This run uses the ASAP7 PDK with modified .lib files. The gates' delay, capacitance and power values were changed, so the results differ from those of the original ASAP7. The other PDK files (.lef, .gds, wire RC) are unchanged.

==> config.mk <==
export PLATFORM = asap7
export DESIGN_NAME = hub75_bcm_driver_flat
export DESIGN_NICKNAME = d
export VERILOG_FILES = /design/src/rtl/hub75_bcm_driver_if.sv /design/src/rtl/hub75_bcm_driver.sv /design/src/flat_wrapper.sv
export SDC_FILE = /design/constraint.sdc
export NUM_CORES = 1
export LEC_CHECK = 0
export ABC_AREA = 1
export BC_NLDM_LIB_FILES = /design/modified/asap7sc7p5t_AO_RVT_FF_nldm_211120.lib /design/modified/asap7sc7p5t_INVBUF_RVT_FF_nldm_220122.lib /design/modified/asap7sc7p5t_OA_RVT_FF_nldm_211120.lib /design/modified/asap7sc7p5t_SIMPLE_RVT_FF_nldm_211120.lib /design/modified/asap7sc7p5t_SEQ_RVT_FF_nldm_220123.lib
export BUFFER_PORTS_ARGS = -buffer_cell BUFx2_ASAP7_75t_R
export CORE_ASPECT_RATIO = 1.4
export CORE_MARGIN = 1
export CORE_UTILIZATION = 35
export CORNER = BC
export CTS_CLUSTER_DIAMETER = 5
export DETAILED_ROUTE_END_ITERATION = 12
export PLACE_DENSITY = 0.66
export SETUP_SLACK_MARGIN = 30.0
export SYNTH_ARGS = -nofsm -noshare
export SYNTH_HDL_FRONTEND = slang
export SYNTH_SLANG_ARGS = --single-unit
==> constraint.sdc <==
# times in ps, capacitances in fF
create_clock -name clk -period 260 [get_ports clk]
set_input_delay 13 -clock clk [delete_from_list [all_inputs] [get_ports clk]]
set_output_delay 13 -clock clk [all_outputs]
set_load 10 [all_outputs]
==> src/rtl/hub75_bcm_driver_if.sv <==
// Pixel fetch bus between the HUB75 BCM driver (master) and the painter (slave).
// Request strobe with row/column/plane; colour words return a fixed latency later.
interface hub75_bcm_driver_if #(
  parameter int ADDR_BITS = 5,
  parameter int COL_BITS  = 6,
  parameter int PLANES    = 8
) ();
  localparam int PW = (PLANES > 1) ? $clog2(PLANES) : 1;

  logic                 pix_req;
  logic [ADDR_BITS-1:0] pix_row;
  logic [COL_BITS-1:0]  pix_col;
  logic [PW-1:0]        pix_plane;
  logic [3*PLANES-1:0]  pix_rgb0;
  logic [3*PLANES-1:0]  pix_rgb1;

  modport master (
    output pix_req, pix_row, pix_col, pix_plane,
    input  pix_rgb0, pix_rgb1
  );

  modport slave (
    input  pix_req, pix_row, pix_col, pix_plane,
    output pix_rgb0, pix_rgb1
  );
endinterface

==> src/rtl/hub75_bcm_driver.sv <==
// Dual-scan HUB75 driver with BCM colour depth; shifts the next plane while the last one is lit.
// Optional HUB75_BRIGHTNESS_EN adds brightness_i, scaling on-time while keeping the BCM period.
module hub75_bcm_driver #(
  parameter int ADDR_BITS   = 5,
  parameter int COL_BITS    = 6,
  parameter int PLANES      = 8,
  parameter int LSB_CYCLES  = 16,
  parameter int PIX_LATENCY = 1
) (
  input  logic                 clk,
  input  logic                 reset,
  hub75_bcm_driver_if.master   pix,
  output logic [2:0]           led_rgb0_o,
  output logic [2:0]           led_rgb1_o,
  output logic [ADDR_BITS-1:0] led_addr_o,
  output logic                 led_blank_o,
  output logic                 led_latch_o,
  output logic                 led_sclk_o,
`ifdef HUB75_BRIGHTNESS_EN
  input  logic [7:0]           brightness_i,
`endif
  output logic                 frame_start_o
);
  localparam int PW    = (PLANES > 1) ? $clog2(PLANES) : 1;
  localparam int TW    = $clog2(LSB_CYCLES << (PLANES - 1)) + 1;
  localparam int CW    = COL_BITS + 3;
  localparam int COLS2 = 2 * (1 << COL_BITS);
  localparam int LAST  = COLS2 + PIX_LATENCY + 1;

  typedef enum logic [2:0] {S_SHIFT, S_WAIT, S_BLANK, S_LATCH, S_UNBLANK} state_t;

  state_t               state_q;
  logic [CW-1:0]        cnt_q;
  logic [ADDR_BITS-1:0] row_q, addr_q;
  logic [COL_BITS-1:0]  col_q;
  logic [PW-1:0]        plane_q;
  logic [TW-1:0]        timer_q, timer_d, on_q, on_d, full_load, on_load;
  logic [PIX_LATENCY:0] req_pipe_q;
  logic                 pix_req_q, frame_q, blank_q, latch_q, sclk_q;
  logic [2:0]           rgb0_q, rgb1_q, bits0, bits1;

  function automatic logic [2:0] plane_bits(input logic [3*PLANES-1:0] rgb,
                                            input logic [PW-1:0] p);
    logic [2:0] b;
    b = '0;
    for (int i = 0; i < PLANES; i++)
      if (p == PW'(i)) b = {rgb[2*PLANES+i], rgb[PLANES+i], rgb[i]};
    return b;
  endfunction

  // timer_q sets the BCM period, on_q the lit part of it; they differ only when dimmed
  always_comb begin
    timer_d   = (timer_q == '0) ? '0 : timer_q - 1'b1;
    on_d      = (on_q == '0) ? '0 : on_q - 1'b1;
    full_load = TW'(LSB_CYCLES) << plane_q;
`ifdef HUB75_BRIGHTNESS_EN
    on_load   = TW'(({8'd0, full_load} * {{TW{1'b0}}, brightness_i}) >> 8);
`else
    on_load   = full_load;
`endif
    bits0     = plane_bits(pix.pix_rgb0, plane_q);
    bits1     = plane_bits(pix.pix_rgb1, plane_q);
  end

  always_ff @(posedge clk) begin
    if (reset) begin
      state_q    <= S_SHIFT;
      cnt_q      <= '0;
      row_q      <= '0;
      col_q      <= '0;
      plane_q    <= '0;
      addr_q     <= '0;
      timer_q    <= '0;
      on_q       <= '0;
      req_pipe_q <= '0;
      pix_req_q  <= 1'b0;
      frame_q    <= 1'b0;
      blank_q    <= 1'b1;
      latch_q    <= 1'b0;
      sclk_q     <= 1'b0;
      rgb0_q     <= '0;
      rgb1_q     <= '0;
    end else begin
      req_pipe_q <= {req_pipe_q[PIX_LATENCY-1:0], pix_req_q};
      if (req_pipe_q[PIX_LATENCY-1]) begin
        rgb0_q <= bits0;
        rgb1_q <= bits1;
      end
      sclk_q    <= req_pipe_q[PIX_LATENCY];
      timer_q   <= timer_d;
      on_q      <= on_d;
      blank_q   <= (on_d == '0);
      pix_req_q <= 1'b0;
      frame_q   <= 1'b0;
      case (state_q)
        S_SHIFT: begin
          cnt_q <= cnt_q + 1'b1;
          if (cnt_q < CW'(COLS2) && !cnt_q[0]) begin
            pix_req_q <= 1'b1;
            col_q     <= cnt_q[COL_BITS:1];
            frame_q   <= (cnt_q == '0) && (row_q == '0) && (plane_q == '0);
          end
          if (cnt_q == CW'(LAST)) begin
            state_q <= S_WAIT;
            cnt_q   <= '0;
          end
        end
        S_WAIT:
          if (timer_q == '0) state_q <= S_BLANK;
        S_BLANK: begin
          latch_q <= 1'b1;
          addr_q  <= row_q;
          state_q <= S_LATCH;
        end
        S_LATCH: begin
          latch_q <= 1'b0;
          blank_q <= (on_load == '0);
          timer_q <= full_load;
          on_q    <= on_load;
          if (plane_q == PW'(PLANES - 1)) begin
            plane_q <= '0;
            row_q   <= row_q + 1'b1;
          end else begin
            plane_q <= plane_q + 1'b1;
          end
          state_q <= S_UNBLANK;
        end
        S_UNBLANK: state_q <= S_SHIFT;
        default:   state_q <= S_SHIFT;
      endcase
    end
  end

  assign pix.pix_req    = pix_req_q;
  assign pix.pix_row    = row_q;
  assign pix.pix_col    = col_q;
  assign pix.pix_plane  = plane_q;
  assign led_rgb0_o     = rgb0_q;
  assign led_rgb1_o     = rgb1_q;
  assign led_addr_o     = addr_q;
  assign led_blank_o    = blank_q;
  assign led_latch_o    = latch_q;
  assign led_sclk_o     = sclk_q;
  assign frame_start_o  = frame_q;
endmodule

==> src/flat_wrapper.sv <==
// flat-port wrapper written by rule: the top's interface ports become plain ports
module hub75_bcm_driver_flat 
#(
  parameter int ADDR_BITS   = 5,
  parameter int COL_BITS    = 6,
  parameter int PLANES      = 8,
  parameter int LSB_CYCLES  = 16,
  parameter int PIX_LATENCY = 1
)
  (clk, reset, led_rgb0_o, led_rgb1_o, led_addr_o, led_blank_o, led_latch_o, led_sclk_o, frame_start_o, pix_pix_req, pix_pix_row, pix_pix_col, pix_pix_plane, pix_pix_rgb0, pix_pix_rgb1);
  hub75_bcm_driver_if #(.ADDR_BITS(ADDR_BITS), .COL_BITS(COL_BITS), .PLANES(PLANES)) pix_i ();
  input  logic clk;
  input  logic reset;
  output logic [2:0] led_rgb0_o;
  output logic [2:0] led_rgb1_o;
  output logic [ADDR_BITS-1:0] led_addr_o;
  output logic led_blank_o;
  output logic led_latch_o;
  output logic led_sclk_o;
  output logic frame_start_o;
  output wire logic [$bits(pix_i.pix_req)-1:0] pix_pix_req;
  output wire logic [$bits(pix_i.pix_row)-1:0] pix_pix_row;
  output wire logic [$bits(pix_i.pix_col)-1:0] pix_pix_col;
  output wire logic [$bits(pix_i.pix_plane)-1:0] pix_pix_plane;
  input wire logic [$bits(pix_i.pix_rgb0)-1:0] pix_pix_rgb0;
  input wire logic [$bits(pix_i.pix_rgb1)-1:0] pix_pix_rgb1;
  assign pix_pix_req = pix_i.pix_req;
  assign pix_pix_row = pix_i.pix_row;
  assign pix_pix_col = pix_i.pix_col;
  assign pix_pix_plane = pix_i.pix_plane;
  assign pix_i.pix_rgb0 = pix_pix_rgb0;
  assign pix_i.pix_rgb1 = pix_pix_rgb1;
  hub75_bcm_driver #(.ADDR_BITS(ADDR_BITS), .COL_BITS(COL_BITS), .PLANES(PLANES), .LSB_CYCLES(LSB_CYCLES), .PIX_LATENCY(PIX_LATENCY)) u_core (.clk(clk), .reset(reset), .pix(pix_i), .led_rgb0_o(led_rgb0_o), .led_rgb1_o(led_rgb1_o), .led_addr_o(led_addr_o), .led_blank_o(led_blank_o), .led_latch_o(led_latch_o), .led_sclk_o(led_sclk_o), .frame_start_o(frame_start_o));
endmodule
==> asap7_excerpts/config.mk <==
# Excerpt of asap7/config.mk
# The design's config.mk overrides what is set with ?=.
export DONT_USE_CELLS          = *x1p*_ASAP7* *xp*_ASAP7*
export DONT_USE_CELLS          += SDF* ICG*
export IO_PLACER_H             ?= M4
export IO_PLACER_V             ?= M5
export MIN_ROUTING_LAYER       ?= M2
export MIN_CLK_ROUTING_LAYER   ?= M4
export MAX_ROUTING_LAYER       ?= M7
==> asap7_excerpts/tech.lef <==
# Excerpt of asap7/lef/asap7_tech_1x_201209.lef
LAYER M1
  TYPE ROUTING ;
  DIRECTION VERTICAL ;
  PITCH 0.036 ;
  WIDTH 0.018 ;
END M1
LAYER M2
  TYPE ROUTING ;
  DIRECTION HORIZONTAL ;
  WIDTH 0.018 ;
  PITCH 0.045 0.036 ;
END M2
LAYER M3
  TYPE ROUTING ;
  DIRECTION VERTICAL ;
  PITCH 0.036 ;
  WIDTH 0.018 ;
END M3
LAYER M4
  TYPE ROUTING ;
  DIRECTION HORIZONTAL ;
  PITCH 0.048 ;
  WIDTH 0.024 ;
END M4
LAYER M5
  TYPE ROUTING ;
  DIRECTION VERTICAL ;
  PITCH 0.048 ;
  WIDTH 0.024 ;
END M5
LAYER M6
  TYPE ROUTING ;
  DIRECTION HORIZONTAL ;
  PITCH 0.064 ;
  WIDTH 0.032 ;
END M6
LAYER M7
  TYPE ROUTING ;
  DIRECTION VERTICAL ;
  PITCH 0.064 ;
  WIDTH 0.032 ;
  TYPE ROUTING ;
  DIRECTION VERTICAL ;
END M7
# Excerpt of asap7/lef/asap7sc7p5t_28_R_1x_220121a.lef
SITE asap7sc7p5t
  CLASS CORE ;
  SIZE 0.054 BY 0.270 ;
END asap7sc7p5t
==> asap7_excerpts/setRC.tcl <==
# Excerpt of asap7/setRC.tcl
# kohm/um and fF/um, for estimates until the routed wires are extracted.
set_layer_rc -layer M2 -resistance 4.62311E-02 -capacitance 1.84542E-01
set_layer_rc -layer M3 -resistance 3.63251E-02 -capacitance 1.53955E-01
set_layer_rc -layer M4 -resistance 2.03083E-02 -capacitance 1.89434E-01
set_layer_rc -layer M5 -resistance 1.93005E-02 -capacitance 1.71593E-01
set_layer_rc -layer M6 -resistance 1.18619E-02 -capacitance 1.76146E-01
set_layer_rc -layer M7 -resistance 1.25311E-02 -capacitance 1.47030E-01
set_wire_rc -signal -resistance 3.23151E-02 -capacitance 1.73323E-01
set_wire_rc -clock -resistance 5.13971E-02 -capacitance 1.44549E-01
==> asap7_excerpts/modified/cells.lib <==
/* modified .lib (not the original values) */
/* Excerpt of the modified library that the flow read. Cells: for some kinds of gate, the type with
   the most instances after synthesis (run 1). It also covers part of the worst setup path after
   layout (run 1). Delay tables are given for some arcs of that path, cut to the rows and columns
   near its slews and loads. Of an arc's conditions, only those that set its delay on the path are
   kept. Further tables are examples, with their first few index points only. Units and nominal
   conditions, the same in each file, are given once. Other cells, attributes and tables are
   omitted. */
/* /design/modified/asap7sc7p5t_AO_RVT_FF_nldm_211120.lib (modified) */
library (asap7sc7p5t_AO_RVT_FF_nldm_211120) {
  delay_model : table_lookup;
  capacitive_load_unit (1,ff);
  leakage_power_unit : "1pW";
  time_unit : "1ps";
  voltage_unit : "1V";
  input_threshold_pct_fall : 50;
  input_threshold_pct_rise : 50;
  nom_voltage : 0.77;
  output_threshold_pct_fall : 50;
  output_threshold_pct_rise : 50;
  slew_lower_threshold_pct_fall : 10;
  slew_lower_threshold_pct_rise : 10;
  slew_upper_threshold_pct_fall : 90;
  slew_upper_threshold_pct_rise : 90;
  lu_table_template (delay_template_7x7_x1) {
    variable_1 : input_net_transition;
    variable_2 : total_output_net_capacitance;
  }
  cell (AO21x1_ASAP7_75t_R) {
    area : 0.08748;
    leakage_power () {
      value : 77.9143;
    }
    pin (Y) {
      direction : output;
      function : "(A1 * A2) + (B)";
      timing () {
        related_pin : "A1";
        timing_sense : positive_unate;
        timing_type : combinational;
        cell_rise (delay_template_7x7_x1) {
          index_1 ("5, 10");
          index_2 ("0.72, 1.44, 2.88");
          values ( \
            "11.075, 13.118, 16.7775", \
            "11.8635, 13.91, 17.5646" \
          );
        }
      }
    }
    pin (A1) {
      direction : input;
      capacitance : 0.545607;
      rise_capacitance : 0.545607;
      fall_capacitance : 0.538205;
    }
    pin (A2) {
      direction : input;
      capacitance : 0.558072;
      rise_capacitance : 0.558072;
      fall_capacitance : 0.557921;
    }
    pin (B) {
      direction : input;
      capacitance : 0.558327;
      rise_capacitance : 0.5516;
      fall_capacitance : 0.558327;
    }
  }
}
/* /design/modified/asap7sc7p5t_INVBUF_RVT_FF_nldm_220122.lib (modified) */
library (asap7sc7p5t_INVBUF_RVT_FF_nldm_211120) {
  lu_table_template (delay_template_7x7_x1) {
    variable_1 : input_net_transition;
    variable_2 : total_output_net_capacitance;
  }
  cell (BUFx2_ASAP7_75t_R) {
    area : 0.0729;
    leakage_power () {
      value : 92.1973;
    }
    pin (Y) {
      direction : output;
      function : "A";
    }
    pin (A) {
      direction : input;
      capacitance : 0.432782;
      rise_capacitance : 0.432782;
      fall_capacitance : 0.43253;
    }
  }
  cell (BUFx3_ASAP7_75t_R) {
    area : 0.08748;
    pin (Y) {
      direction : output;
      function : "A";
      timing () {
        related_pin : "A";
        timing_sense : positive_unate;
        timing_type : combinational;
        cell_rise (delay_template_7x7_x1) {
          index_1 ("40, 80");
          index_2 ("2.88, 5.76, 11.52");
          values ( \
            "26.6219, 30.3162, 37.0653", \
            "32.581, 36.3748, 43.1496" \
          );
        }
      }
    }
    pin (A) {
      direction : input;
      capacitance : 0.520135;
      rise_capacitance : 0.520025;
      fall_capacitance : 0.520135;
    }
  }
  cell (INVx1_ASAP7_75t_R) {
    area : 0.04374;
    leakage_power () {
      value : 26.7453;
    }
    pin (Y) {
      direction : output;
      function : "!A";
      timing () {
        related_pin : "A";
        timing_sense : negative_unate;
        timing_type : combinational;
        cell_rise (delay_template_7x7_x1) {
          index_1 ("20, 40");
          index_2 ("1.44, 2.88");
          values ( \
            "12.1323, 16.878", \
            "16.1555, 22.5127" \
          );
        }
        cell_fall (delay_template_7x7_x1) {
          index_1 ("10, 20");
          index_2 ("0.72, 1.44, 2.88");
          values ( \
            "6.20595, 8.33355, 11.9382", \
            "7.81347, 10.6682, 15.0768" \
          );
        }
      }
    }
    pin (A) {
      direction : input;
      capacitance : 0.663205;
      rise_capacitance : 0.663168;
      fall_capacitance : 0.663205;
    }
  }
}
/* /design/modified/asap7sc7p5t_OA_RVT_FF_nldm_211120.lib (modified) */
library (asap7sc7p5t_OA_RVT_FF_nldm_211120) {
  lu_table_template (delay_template_7x7_x1) {
    variable_1 : input_net_transition;
    variable_2 : total_output_net_capacitance;
  }
  cell (OA21x2_ASAP7_75t_R) {
    area : 0.10206;
    leakage_power () {
      value : 127.864;
    }
    pin (Y) {
      direction : output;
      function : "(A1 * B) + (A2 * B)";
    }
    pin (A1) {
      direction : input;
      capacitance : 0.500869;
      rise_capacitance : 0.494197;
      fall_capacitance : 0.500869;
    }
    pin (A2) {
      direction : input;
      capacitance : 0.525277;
      rise_capacitance : 0.525277;
      fall_capacitance : 0.525221;
    }
    pin (B) {
      direction : input;
      capacitance : 0.51542;
      rise_capacitance : 0.51542;
      fall_capacitance : 0.509694;
    }
  }
  cell (OAI21x1_ASAP7_75t_R) {
    area : 0.11664;
    pin (Y) {
      direction : output;
      function : "(!A1 * !A2) + (!B)";
      timing () {
        related_pin : "B";
        timing_sense : negative_unate;
        timing_type : combinational;
        when : "(!A1 * A2)";
        cell_rise (delay_template_7x7_x1) {
          index_1 ("20, 40");
          index_2 ("0.72, 1.44");
          values ( \
            "7.13375, 8.82278", \
            "9.3761, 11.6729" \
          );
        }
      }
    }
    pin (A1) {
      direction : input;
      capacitance : 1.00376;
      rise_capacitance : 1.00376;
      fall_capacitance : 0.992185;
    }
    pin (A2) {
      direction : input;
      capacitance : 0.873925;
      rise_capacitance : 0.872864;
      fall_capacitance : 0.873925;
    }
    pin (B) {
      direction : input;
      capacitance : 1.1169;
      rise_capacitance : 1.1164;
      fall_capacitance : 1.1169;
    }
  }
}
/* /design/modified/asap7sc7p5t_SIMPLE_RVT_FF_nldm_211120.lib (modified) */
library (asap7sc7p5t_SIMPLE_RVT_FF_nldm_250407) {
  lu_table_template (delay_template_7x7) {
    variable_1 : input_net_transition;
    variable_2 : total_output_net_capacitance;
  }
  power_lut_template (power_template_7x7) {
    variable_1 : input_transition_time;
    variable_2 : total_output_net_capacitance;
  }
  cell (AND3x1_ASAP7_75t_R) {
    area : 0.08748;
    cell_leakage_power : 42.5583;
    leakage_power () {
      value : 42.5583;
    }
    pin (Y) {
      direction : output;
      function : "(A * B * C)";
      timing () {
        related_pin : "A";
        timing_sense : positive_unate;
        timing_type : combinational;
        cell_rise (delay_template_7x7) {
          index_1 ("20, 40");
          index_2 ("2.88, 5.76, 11.52");
          values ( \
            "26.3705, 34.2124, 49.1837", \
            "29.8536, 37.8543, 52.888" \
          );
        }
      }
      internal_power () {
        related_pin : "C";
        rise_power (power_template_7x7) {
          index_1 ("5, 10");
          index_2 ("0.72, 1.44, 2.88");
          values ( \
            "0.372989, 0.383118, 0.395341", \
            "0.36199, 0.37201, 0.384271" \
          );
        }
      }
    }
    pin (A) {
      direction : input;
      capacitance : 0.561857;
      rise_capacitance : 0.561083;
      fall_capacitance : 0.561857;
    }
    pin (B) {
      direction : input;
      capacitance : 0.526704;
      rise_capacitance : 0.526704;
      fall_capacitance : 0.517097;
    }
    pin (C) {
      direction : input;
      capacitance : 0.555059;
      rise_capacitance : 0.555059;
      fall_capacitance : 0.544791;
    }
  }
  cell (NAND2x1_ASAP7_75t_R) {
    area : 0.08748;
    cell_leakage_power : 59.8787;
    leakage_power () {
      value : 59.8787;
    }
    pin (Y) {
      direction : output;
      function : "(!A) + (!B)";
      timing () {
        related_pin : "A";
        timing_sense : negative_unate;
        timing_type : combinational;
        cell_rise (delay_template_7x7) {
          index_1 ("5, 10");
          index_2 ("0.72, 1.44");
          values ( \
            "9.15083, 11.5135", \
            "11.0849, 13.4617" \
          );
        }
      }
      internal_power () {
        related_pin : "B";
        rise_power (power_template_7x7) {
          index_1 ("5, 10");
          index_2 ("0.72, 1.44, 2.88");
          values ( \
            "0.303021, 0.3313, 0.357174", \
            "0.276373, 0.300908, 0.329445" \
          );
        }
      }
    }
    pin (A) {
      direction : input;
      capacitance : 0.971082;
      rise_capacitance : 0.971082;
      fall_capacitance : 0.940779;
    }
    pin (B) {
      direction : input;
      capacitance : 0.972495;
      rise_capacitance : 0.971046;
      fall_capacitance : 0.972495;
    }
  }
  cell (NOR2x1_ASAP7_75t_R) {
    area : 0.08748;
    cell_leakage_power : 27.9825;
    leakage_power () {
      value : 27.9825;
    }
    pin (Y) {
      direction : output;
      function : "(!A * !B)";
      timing () {
        related_pin : "A";
        timing_sense : negative_unate;
        timing_type : combinational;
        cell_rise (delay_template_7x7) {
          index_1 ("5, 10");
          index_2 ("0.72, 1.44, 2.88");
          values ( \
            "7.2763, 9.30214, 13.2644", \
            "8.58328, 10.6738, 14.6559" \
          );
        }
      }
    }
    pin (A) {
      direction : input;
      capacitance : 1.14391;
      rise_capacitance : 1.10539;
      fall_capacitance : 1.14391;
    }
    pin (B) {
      direction : input;
      capacitance : 1.1594;
      rise_capacitance : 1.1594;
      fall_capacitance : 1.15734;
    }
  }
  cell (OR3x1_ASAP7_75t_R) {
    area : 0.08748;
    cell_leakage_power : 45.1402;
    leakage_power () {
      value : 45.1402;
    }
    pin (Y) {
      direction : output;
      function : "(A) + (B) + (C)";
    }
    pin (A) {
      direction : input;
      capacitance : 0.62101;
      rise_capacitance : 0.62101;
      fall_capacitance : 0.619844;
    }
    pin (B) {
      direction : input;
      capacitance : 0.582528;
      rise_capacitance : 0.571387;
      fall_capacitance : 0.582528;
    }
    pin (C) {
      direction : input;
      capacitance : 0.613955;
      rise_capacitance : 0.601505;
      fall_capacitance : 0.613955;
    }
  }
  cell (OR5x1_ASAP7_75t_R) {
    area : 0.11664;
    pin (Y) {
      direction : output;
      function : "(A) + (B) + (C) + (D) + (E)";
      timing () {
        related_pin : "B";
        timing_sense : positive_unate;
        timing_type : combinational;
        cell_fall (delay_template_7x7) {
          index_1 ("10, 20");
          index_2 ("1.44, 2.88");
          values ( \
            "37.7774, 43.9106", \
            "40.2441, 46.3605" \
          );
        }
      }
    }
    pin (A) {
      direction : input;
      capacitance : 0.538973;
      rise_capacitance : 0.538973;
      fall_capacitance : 0.537164;
    }
    pin (B) {
      direction : input;
      capacitance : 0.496354;
      rise_capacitance : 0.48553;
      fall_capacitance : 0.496354;
    }
    pin (C) {
      direction : input;
      capacitance : 0.49445;
      rise_capacitance : 0.483101;
      fall_capacitance : 0.49445;
    }
    pin (D) {
      direction : input;
      capacitance : 0.494836;
      rise_capacitance : 0.482605;
      fall_capacitance : 0.494836;
    }
    pin (E) {
      direction : input;
      capacitance : 0.533567;
      rise_capacitance : 0.520556;
      fall_capacitance : 0.533567;
    }
  }
  cell (XOR2x2_ASAP7_75t_R) {
    area : 0.16038;
    cell_leakage_power : 126.176;
    leakage_power () {
      value : 126.176;
    }
    pin (Y) {
      direction : output;
      function : "(A * !B) + (!A * B)";
      timing () {
        related_pin : "A";
        timing_sense : non_unate;
        timing_type : combinational;
        cell_rise (delay_template_7x7) {
          index_1 ("5, 10, 20");
          index_2 ("1.44, 2.88, 5.76");
          values ( \
            "41.0741, 45.671, 53.4963", \
            "43.6831, 48.2874, 56.1111", \
            "48.2207, 52.8288, 60.6574" \
          );
        }
      }
    }
    pin (A) {
      direction : input;
      capacitance : 0.836494;
      rise_capacitance : 0.771724;
      fall_capacitance : 0.836494;
    }
    pin (B) {
      direction : input;
      capacitance : 0.908662;
      rise_capacitance : 0.908662;
      fall_capacitance : 0.903168;
    }
  }
}
/* /design/modified/asap7sc7p5t_SEQ_RVT_FF_nldm_220123.lib (modified) */
library (asap7sc7p5t_SEQ_RVT_FF_nldm_220123) {
  lu_table_template (delay_template_7x7) {
    variable_1 : input_net_transition;
    variable_2 : total_output_net_capacitance;
  }
  power_lut_template (passive_power_template_7x1) {
    variable_1 : input_transition_time;
  }
  cell (DFFHQNx1_ASAP7_75t_R) {
    area : 0.2916;
    leakage_power () {
      value : 93.4328;
    }
    pin (QN) {
      direction : output;
      function : "IQN";
      timing () {
        related_pin : "CLK";
        timing_sense : non_unate;
        timing_type : rising_edge;
        cell_fall (delay_template_7x7) {
          index_1 ("10, 20");
          index_2 ("1.44, 2.88, 5.76");
          values ( \
            "42.9147, 49.5592, 59.7471", \
            "46.0381, 52.6756, 62.8668" \
          );
        }
      }
    }
    pin (CLK) {
      direction : input;
      capacitance : 0.417608;
      rise_capacitance : 0.413959;
      fall_capacitance : 0.417608;
      internal_power () {
        when : "(!D * !QN)";
        fall_power (passive_power_template_7x1) {
          index_1 ("5, 10");
          values ( \
            "0.839429, 0.832653" \
          );
        }
      }
    }
    pin (D) {
      direction : input;
      capacitance : 0.49708;
      rise_capacitance : 0.49708;
      fall_capacitance : 0.495405;
    }
    ff (IQN,IQNN) {
      clocked_on : "CLK";
      next_state : "!D";
    }
  }
}
Results with the modified .lib:
* Word level (Yosys, flattened, before mapping)
Index checks and enable logic that the tools add are counted.
** Operators by class
- Bitwise operators :: 2
- Equality and inequality tests :: 13
- Shift-type cells :: 1
- Order comparisons :: 1
- Add/subtract/negate cells :: 5
- Mux-type cells :: 28
- Reductions and logical operators :: 18
** Operators by type and width (count)
- two-way mux 3 bit :: 19
- logical NOT 12 bit :: 4
- two-way mux 12 bit :: 4
- subtractor 12 x 1 -> 12 bit (second input constant) :: 2
- == test 3 x 2 -> 1 bit (second input constant) :: 4
- == test 3 bit (second input constant) :: 4
- one-hot mux 3 bit (4 select lines) :: 1
- left shift 5 x 3 -> 12 bit (first input constant) :: 1
- adder 9 x 1 -> 9 bit (second input constant) :: 1
- == test 9 x 8 -> 1 bit (second input constant) :: 1
- logical NOT 9 bit :: 1
- < comparator 9 x 8 -> 1 bit (second input constant) :: 1
- two-way mux 9 bit :: 1
- == test 3 x 1 -> 1 bit (second input constant) :: 2
- logical NOT 3 bit :: 2
- AND reduction 2 bit :: 3
- adder 5 x 1 -> 5 bit (second input constant) :: 1
- logical NOT 5 bit :: 1
- != test 2 x 1 -> 1 bit (second input constant) :: 2
- adder 3 x 1 -> 3 bit (second input constant) :: 1
- logical AND 1 bit :: 3
- OR reduction 3 bit :: 1
- two-way mux 1 bit :: 2
- NOT 1 bit :: 2
- other kinds (4) :: 4
** Word-level totals
- Register bits after elaboration :: 68
- Input port bits :: 50

* Longest topological paths before layout
Gate-level depths: netlist (run 1).
- Word-level depth :: 9
- Depth in mapped cells :: 9
- Mapped depth without buffers :: 8

* Worst setup path after synthesis (run 1)
Ideal clock, no wire load.
- Kind :: register to register
- Start point :: reg u_core.plane_q[2] (netlist: u_core.pix.pix_plane[2])
- End point :: reg u_core.row_q[4] (netlist: u_core.pix.pix_row[4])
- Period minus slack after synthesis :: 194.3 ps
- Setup time :: 17.4 ps
- Data arrival time :: 176.8 ps
- Buffers on the path :: 1
- Path slack :: 65.7 ps
- Data required time :: 242.6 ps
- Cell stages (with the launch flop) :: 9
- Path through :: DFFHQNx1 > BUFx4f > INVx3 > AND2x4 > NAND2x2 > INVx3 > AND3x1 > AO21x1 > AND3x2
** On the way
- Longest elaborated chain between the ends :: 2
** RTL lines
- start: declaration :: line hub75_bcm_driver.sv:36 : logic [PW-1:0] plane_q;
- start signal: assignment :: line hub75_bcm_driver.sv:124 : plane_q <= plane_q + 1'b1;
- == test 3 bit :: line hub75_bcm_driver.sv:120 : if (plane_q == PW'(PLANES - 1)) begin
- AND reduction 2 bit (no line)
- end signal: assignment :: line hub75_bcm_driver.sv:122 : row_q <= row_q + 1'b1;
- end: declaration :: line hub75_bcm_driver.sv:34 : logic [ADDR_BITS-1:0] row_q, addr_q;
No other way between the ends.
A chain may end at the register's enable or synchronous reset.

* Worst setup path in the final report (run 1)
- Start point :: reg u_core.state_q[0]
- End point :: reg u_core.timer_q[7]
** On the way
- Longest elaborated chain between the ends :: 2
** RTL lines
- start: declaration :: line hub75_bcm_driver.sv:32 : state_t state_q;
- start signal: assignment :: line hub75_bcm_driver.sv:67 : state_q <= S_SHIFT;
- start signal: assignment :: line hub75_bcm_driver.sv:104 : state_q <= S_WAIT;
- start signal: assignment :: line hub75_bcm_driver.sv:109 : if (timer_q == '0) state_q <= S_BLANK;
- == test 3 x 2 -> 1 bit :: line hub75_bcm_driver.sv:95 : case (state_q)
- two-way mux 12 bit :: line hub75_bcm_driver.sv:95
- end signal: assignment :: line hub75_bcm_driver.sv:90 : timer_q <= timer_d;
- end signal: assignment :: line hub75_bcm_driver.sv:118 : timer_q <= full_load;
- end: declaration :: line hub75_bcm_driver.sv:37 : logic [TW-1:0] timer_q, timer_d, on_q, on_d, full_load, on_load;
No other way between the ends.

* Cells and area after synthesis (run 1), for the excerpt's cell types
** Cells by type
- DFFHQNx1 :: count 68, area of all instances 19.829 um^2
- INVx1 :: count 62, area of all instances 2.712 um^2
- NAND2x1 :: count 46, area of all instances 4.024 um^2
- AND3x1 :: count 37, area of all instances 3.237 um^2
- AO21x1 :: count 29, area of all instances 2.537 um^2
- BUFx2 :: count 29, area of all instances 2.114 um^2
- NOR2x1 :: count 22, area of all instances 1.925 um^2
- OA21x2 :: count 17, area of all instances 1.735 um^2
- OAI21x1 :: count 15, area of all instances 1.750 um^2
- BUFx3 :: count 8, area of all instances 0.700 um^2
- XOR2x2 :: count 5, area of all instances 0.802 um^2
- OR3x1 :: count 3, area of all instances 0.262 um^2
- OR5x1 :: count 2, area of all instances 0.233 um^2
- types not in the excerpt (26) :: count 120, area of all instances 14.595 um^2
- all cells :: count 463, area of all instances 56.454 um^2

* Cell delays on the worst setup path of the routed design (run 1)
Loads are pin plus wire capacitance. Wire resistance can move a delay away from a plain table lookup.
** Launch
- Kind :: register to register
- Launch clock arrival :: 56.4 ps
** Arcs
- DFFHQNx1 :: timing arc CLK -> QN, edges rise -> fall, wire delay to the input 0.0 ps, input transition 17.6 ps, fanout 4, output load 3.34 fF, cell delay 53.5 ps, output arrival 109.9 ps
- INVx1 :: timing arc A -> Y, edges fall -> rise, wire delay to the input 0.2 ps, input transition 31.6 ps, fanout 4, output load 2.65 fF, cell delay 19.1 ps, output arrival 129.3 ps
- AND3x1 :: timing arc A -> Y, edges rise -> rise, wire delay to the input 0.2 ps, input transition 24.6 ps, fanout 9, output load 9.31 fF, cell delay 43.6 ps, output arrival 173.1 ps
- BUFx3 :: timing arc A -> Y, edges rise -> rise, wire delay to the input 1.2 ps, input transition 60.5 ps, fanout 5, output load 3.09 fF, cell delay 29.9 ps, output arrival 204.2 ps
- INVx1 :: timing arc A -> Y, edges rise -> fall, wire delay to the input 0.1 ps, input transition 13.8 ps, fanout 4, output load 2.26 fF, cell delay 11.4 ps, output arrival 215.6 ps
- OR5x1 :: timing arc B -> Y, edges fall -> fall, wire delay to the input 0.1 ps, input transition 15.3 ps, fanout 2, output load 2.53 fF, cell delay 43.6 ps, output arrival 259.3 ps
- OAI21x1 :: timing arc B -> Y, edges fall -> rise, wire delay to the input 0.3 ps, input transition 26.2 ps, fanout 1, output load 0.56 fF, cell delay 7.4 ps, output arrival 267.0 ps
** End of the path
- Data arrival time :: 267.1 ps
- Data required time :: 304.1 ps
- Path slack :: 37.1 ps

Results with the modified .lib:
==> reports/results.ini, run 1 <==
[outcome]
status = finished, final reports clean

[synthesis]
synth_nets = 513
synth-seq-cells = 68
dominantRegCellSynth = DFFHQNx1
ys_types = 39
synth_area_um2 = 56.5
synth_xor_area_share_pct = 1.99
synth_warnings = 1
async_flop_share_pct = 0
synth_comb_area_leader = simple AND/OR/NAND/NOR gates
synth-adder-area-share_pct = 0
synth_compound_gate_area_share_pct = 23.3
ys_seq_area_share_pct = 35.1
yosys.area.top_type = DFFHQNx1
synth_simple_gate_area_share_pct = 27.5
synthCells = 463
yosys-top-cells-area = DFFHQNx1, NAND2x1, AND3x1, AOI21x1, INVx1
syn_area_per_cell_um2 = 0.122
synthDominantCellAreaShare_pct = 35.1

[power]
p_per_area_nw_per_um2 = 28700
peakVddDrop_mv = 8.70
p_leak_nw = 33.5

[route]
ant_nets = 0
wl_m2_um = 437
wl_m4_um = 98
wl_um = 1190
wl_m3_um = 609
dr.pass1.iters = 4
routedWlPerCell_um = 1.79
drc = 0
drt_iter0_markers = 83
topRoutingLayerUsed = M5
vias = 4173
vias_per_cell = 6.29

[floorplanning]
start_util_pct = 35.6
core_area_um2 = 159
dieArea_um2 = 217
die_x_um = 12.7
rows = 55
ios = 80
die_y_um = 17.0

[setup_path]
worst-setup-path-type = reg2reg
critPathLaunchType = register
timing.rr.start = u_core.state_q[0]$_SDFFE_PP0P_
endpoint_kind = register
required_ps = 304
rrSetupSlack_ps = 37
cp.arrival_ps = 267
cp_max_fo = 9
startpoint = u_core.state_q[0]$_SDFFE_PP0P_

[clock_tree]
cts_made_buffers = 9
cts_tree = done
ctsResizeCount = 0
clock_latency_ps = 57
holdBufCountCts = 33
cts-root-buf = BUFx4
cts.path.max_buffers = 2
path_clk_slew_ps = 19
post-cts-setup-buffers = 0
clkSinkCount = 68
htreeDepth = 3

[sta]
slew_headroom_pct = 71.9
holdWs_ps = 6.18
setup_viol = 0
fin_ws_ps = 37.1
hold_viol = 0
worstMarginPinSlew_ps = 90.0
rsz0062_at_grt = false
maxSlewViolCount = 0
finClkSkew_ps = 3.63
period_needed_ps = 223
fin_crit_sh_pct = 85.7
fmax_mhz = 4490
tns_ps = 0

[finish]
drive_gt1_share_pct = 36.2
antennaDiodeCount = 0
final_cell_count_no_fill = 663
postLayoutCoreUtil_pct = 41.6
fin_nets = 598
n_fill_cell = 784
most-common-layout-cells = BUFx2, DFFHQNx1, INVx1
final_common_cell = BUFx2
area_delta_synth_final_pct = 17.0

[placement]
placed_cells = 614
port_buffers = 79
gp_congestion = 0.534
hpwl_um = 905
dp_slack_ps = 39.5

[global_route]
grt-ovfl-total = 0
grt_max_degree = 20
grt_pass1_wl_um = 1920
grt_pass1_vias = 4072
track_usage_pct = 6.87

[worst_hold_path]
hold_class = in2reg
hold_start = pix_pix_rgb1[21]

[job]
drv_cap = 0

-- cell type report --
class / count / area [um2] / share of cell area [%]
Sequential cell: 68 / 19.8 / 30.0
Tap cell: 110 / 3.21 / 4.86
Inverter: 67 / 3.06 / 4.64
Clock inverter: 4 / 0.277 / 0.420
Timing Repair Buffer: 118 / 8.69 / 13.2
Multi-Input combinational cell: 284 / 29.8 / 45.1
Clock buffer: 12 / 1.18 / 1.79
-- worst max-delay path: stages (launching register included) --
cell and delay, ps:
DFFHQNx1 53, INVx1 19, AND3x1 44, BUFx3 30, INVx1 11, OR5x1 44, OAI21x1 7
-- cell usage after synthesis, types with 6 or more instances --
| cell type | number |
|---|---|
| AND3x1 | 37 |
| OA21x2 | 17 |
| BUFx3 | 8 |
| AND2x2 | 11 |
| NOR2x2 | 6 |
| OAI21x1 | 15 |
| BUFx2 | 29 |
| AO21x1 | 29 |
| AND4x1 | 15 |
| AOI21x1 | 26 |
| NAND2x1 | 46 |
| OA211x2 | 12 |
| NOR2x1 | 22 |
| INVx1 | 62 |
| DFFHQNx1 | 68 |
-- metrics by stage --
step / instance area, um2 / power [mW]
floorplan: 56.5 / 1.61
global placement: 62.2 / 1.65
detailed placement: 62.2 / 1.66
CTS: 66.0 / 1.90
global route: 66.0 / 1.96
finish: 66.0 / 1.89
-- worst paths after layout --
| kind | to | cells after the start |
|---|---|---|
| setup reg to reg | u_core.timer_q[7]$_SDFF_PP0_ | 6 |
| hold / removal | u_core.led_rgb1_o[2]$_SDFFE_PP0P_ | 5 |
| hold reg to reg | u_core.led_sclk_o$_SDFF_PP0_ | 1 |
| setup / recovery | u_core.timer_q[7]$_SDFF_PP0_ | 6 |
-- state kept, by name (all words and copies together), names as in the netlist, 3 cells and up --
signal and flops:
u_core.on_q 12, u_core.pix.pix_plane 3, u_core.timer_q 12, u_core.led_rgb1_o 3, u_core.pix.pix_col 6, u_core.pix.pix_row 5, u_core.state_q 3, u_core.led_addr_o 5
u_core.cnt_q 9, u_core.led_rgb0_o 3
-- cells by family (layout without fill, tap and decap cells) --
family	count (synthesis)	after routing
buffers and inverters	111	201
AOI/OAI and AO/OA	117	117
and+or+nand+nor	160	160
xor gates and xnor gates	7	7
DFF	68	68
-- power breakdown --
group | leakage, nW | switching, mW | internal, mW
clock | 1.06 | 0.121 | 0.113
combinational | 25.5 | 0.512 | 0.420
sequential | 6.87 | 0.0775 | 0.650
-- per-layer routing --
metal	up-vias	GRT usage, %
M2	2217	14.0
M1	1706	-
M6	0	0
M5	0	2.73
M7	-	0
M4	41	1.81
M3	209	14.8
(Power assumes the default switching activity.)
==> inputs of run 2 (changes only) <==
--- a/config.mk
+++ b/config.mk
@@ -15,6 +15,7 @@
 export CTS_CLUSTER_DIAMETER = 5
 export DETAILED_ROUTE_END_ITERATION = 12
 export PLACE_DENSITY = 0.66
+export REMOVE_ABC_BUFFERS = 1
 export SETUP_SLACK_MARGIN = 30.0
 export SYNTH_ARGS = -nofsm -noshare
 export SYNTH_HDL_FRONTEND = slang
==> constraint.sdc (replaced) <==
# times in ps, capacitances in fF
create_clock -name clk -period 260 [get_ports clk]
set_input_delay 39 -clock clk [delete_from_list [all_inputs] [get_ports clk]]
set_output_delay 39 -clock clk [all_outputs]
set_load 10 [all_outputs]
Results with the modified .lib:
==> run 2 against run 1 <==
Design area is 2.1% lower. Sequential power about the same. Register-to-register slack gained 5 ps. Combinational power is 1% lower. Clock-buffer cell count down 1. Critical path type is now reg2out. Largest cell class unchanged.
==> reports/results.ini, run 2 (same netlist as run 1, synthesis figures left out) <==
[outcome]
status = finished, final reports clean

[power]
combPwrFrac_pct = 47.6  ; -1.6 points
p_int_mw = 1.22  ; +2.9%
switching_share_pct = 37.2  ; -0.34 points
seqPwrFrac_pct = 37.4  ; -1.0 points
power.switching_uw = 721  ; +1.5%
peakVddDrop_mv = 8.29  ; -4.7%
p_per_area_nw_per_um2 = 30000  ; +4.6%
clock_power_share_pct = 15.0  ; +2.6 points
p_leak_nw = 32.7  ; -2.2%
total_power_mw = 1.94  ; +2.4%

[finish]
drive_gt1_share_pct = 33.3  ; -2.8 points
most-common-layout-cells = BUFx2, DFFHQNx1, INVx1
antennaDiodeCount = 0  ; unchanged
n_fill_cell = 802  ; +2.3%
multi_input_area_um2 = 29.8  ; unchanged
area_delta_synth_final_pct = 14.5
top_regs = u_core.on_q: 12 flops, u_core.timer_q: 12 flops, u_core.cnt_q: 9 flops
fin_nets = 573  ; -4.2%
final_common_cell = BUFx2
ff_latch_area_um2 = 19.8  ; about the same

[global_route]
grt_max_degree = 17  ; -15%
grt_pass1_wl_um = 1900  ; -1.3%
grt_pass1_vias = 4112  ; +0.98%
grt-ovfl-total = 0  ; unchanged
track_usage_pct = 6.81  ; -0.059 points

[route]
drt_iter0_markers = 66  ; -20%
dr.pass1.iters = 4  ; unchanged
wl_um = 1190  ; +0.34%
vias_per_cell = 6.45  ; +2.5%
ant_nets = 0  ; unchanged
vias = 4118  ; -1.3%
drc = 0  ; unchanged
routedWlPerCell_um = 1.87  ; +4.3%

[placement]
gp_congestion = 0.558  ; +4.6%
port_buffers = 79  ; unchanged
hpwl_um = 930  ; +2.8%

[setup_path]
endpoint_kind = primary output
cp.arrival_ps = 186  ; -81 ps
cp_max_fo = 8  ; -1
critPathLaunchType = register
worst-setup-path-type = reg2out
required_ps = 221  ; -83 ps
r2r_cells = 6  ; unchanged

[sta]
fmax_mhz = 4440  ; -0.95%
setup_viol = 0  ; unchanged
rsz0062_at_grt = false
slew_headroom_pct = 74.0  ; +2.2 points
worstMarginPinSlew_ps = 83.2  ; -6.88 ps
period_needed_ps = 225  ; +2.13 ps
tns_ps = 0  ; unchanged
fin_crit_sh_pct = 86.6  ; +0.82 points
hold_viol = 0  ; unchanged
maxSlewViolCount = 0  ; unchanged
finClkSkew_ps = 2.77  ; -0.854 ps

[clock_tree]
cts_made_buffers = 9  ; unchanged
cts_tree = done
clkSinkCount = 68  ; unchanged
htreeDepth = 3  ; unchanged
cts.path.max_buffers = 2  ; unchanged
cts-root-buf = BUFx4
clock_latency_ps = 57  ; about the same
path_clk_slew_ps = 19  ; about the same

[worst_hold_path]
hold_depth = 3  ; -2
hold_class = in2reg

[floorplanning]
rows = 55  ; unchanged
ios = 80  ; unchanged
core_area_um2 = 159  ; unchanged
die_x_um = 12.7  ; unchanged
dieArea_um2 = 217  ; unchanged
die_y_um = 17.0  ; unchanged
start_util_pct = 35.6  ; unchanged

[job]
drv_cap = 0  ; unchanged

[run 2: path summary, 6_finish.rpt]
check,from,end,slack [ps]
worst max register to register,u_core.state_q[0]$_SDFFE_PP0P_,u_core.timer_q[7]$_SDFF_PP0_,42
worst max-delay path,u_core.pix.pix_plane[0]$_SDFFE_PP0P_,pix_pix_plane[0],35
worst min-delay path,pix_pix_rgb0[1],u_core.led_rgb0_o[0]$_SDFFE_PP0P_,8
worst min register to register,u_core.req_pipe_q[1]$_SDFF_PP0_,u_core.led_sclk_o$_SDFF_PP0_,36
[run 2: power by group through the flow]
stage,Combinational (mW),Sequential (mW),Clock (mW)
6_report,0.922,0.726,0.291
5_1_grt,0.964,0.732,0.304
4_1_cts,0.925,0.726,0.294
3_5_place_dp,0.915,0.745,0
3_3_place_gp,0.906,0.743,0
2_1_floorplan,0.785,0.736,0
[run 2: repair_timing]
action	CTS	global route
setup buffers	0	0
hold endpoints to repair	6	0
setup endpoints to repair	0	1
hold buffers	7	0
gates resized for setup	0	1
[run 2: area by class of cell]
| class | instances | share of cell area [%] |
|---|---|---|
| multi-input combinational | 284 | 46.1 |
| sequential | 68 | 30.7 |
| timing repair buffer | 93 | 10.6 |
| tap | 110 | 4.96 |
| inverter | 67 | 4.74 |
| clock buffer | 11 | 2.28 |
| clock inverter | 5 | 0.564 |
[run 2: metal layers]
layer,GRT usage [%],vias up,wire (um)
M1,-,1656,-
M5,3.64,0,79
M3,14.5,205,611
M4,1.84,63,91
M2,13.2,2194,409
M7,0,-,0
M6,0,0,0
[run 2: metrics by stage]
stage	worst slack, ps	cells	utilization (%)	cell area, um2	hold slack (ps)
detailed placement	45.2	615	39.2	62.3	38.1
CTS	34.0	638	40.7	64.6	6.09
global route	30.5	638	40.7	64.6	5.25
global placement	49.4	615	39.2	62.3	38.6
floorplan	33.5	419	-	52.7	31.8
finish	35.0	638	40.7	64.6	7.91
[run 2: worst max-delay path, cell delays in order (launching register included)]
cell and delay [ps]:
DFFHQNx1 52, BUFx3 30, INVx2 11, BUFx2 35
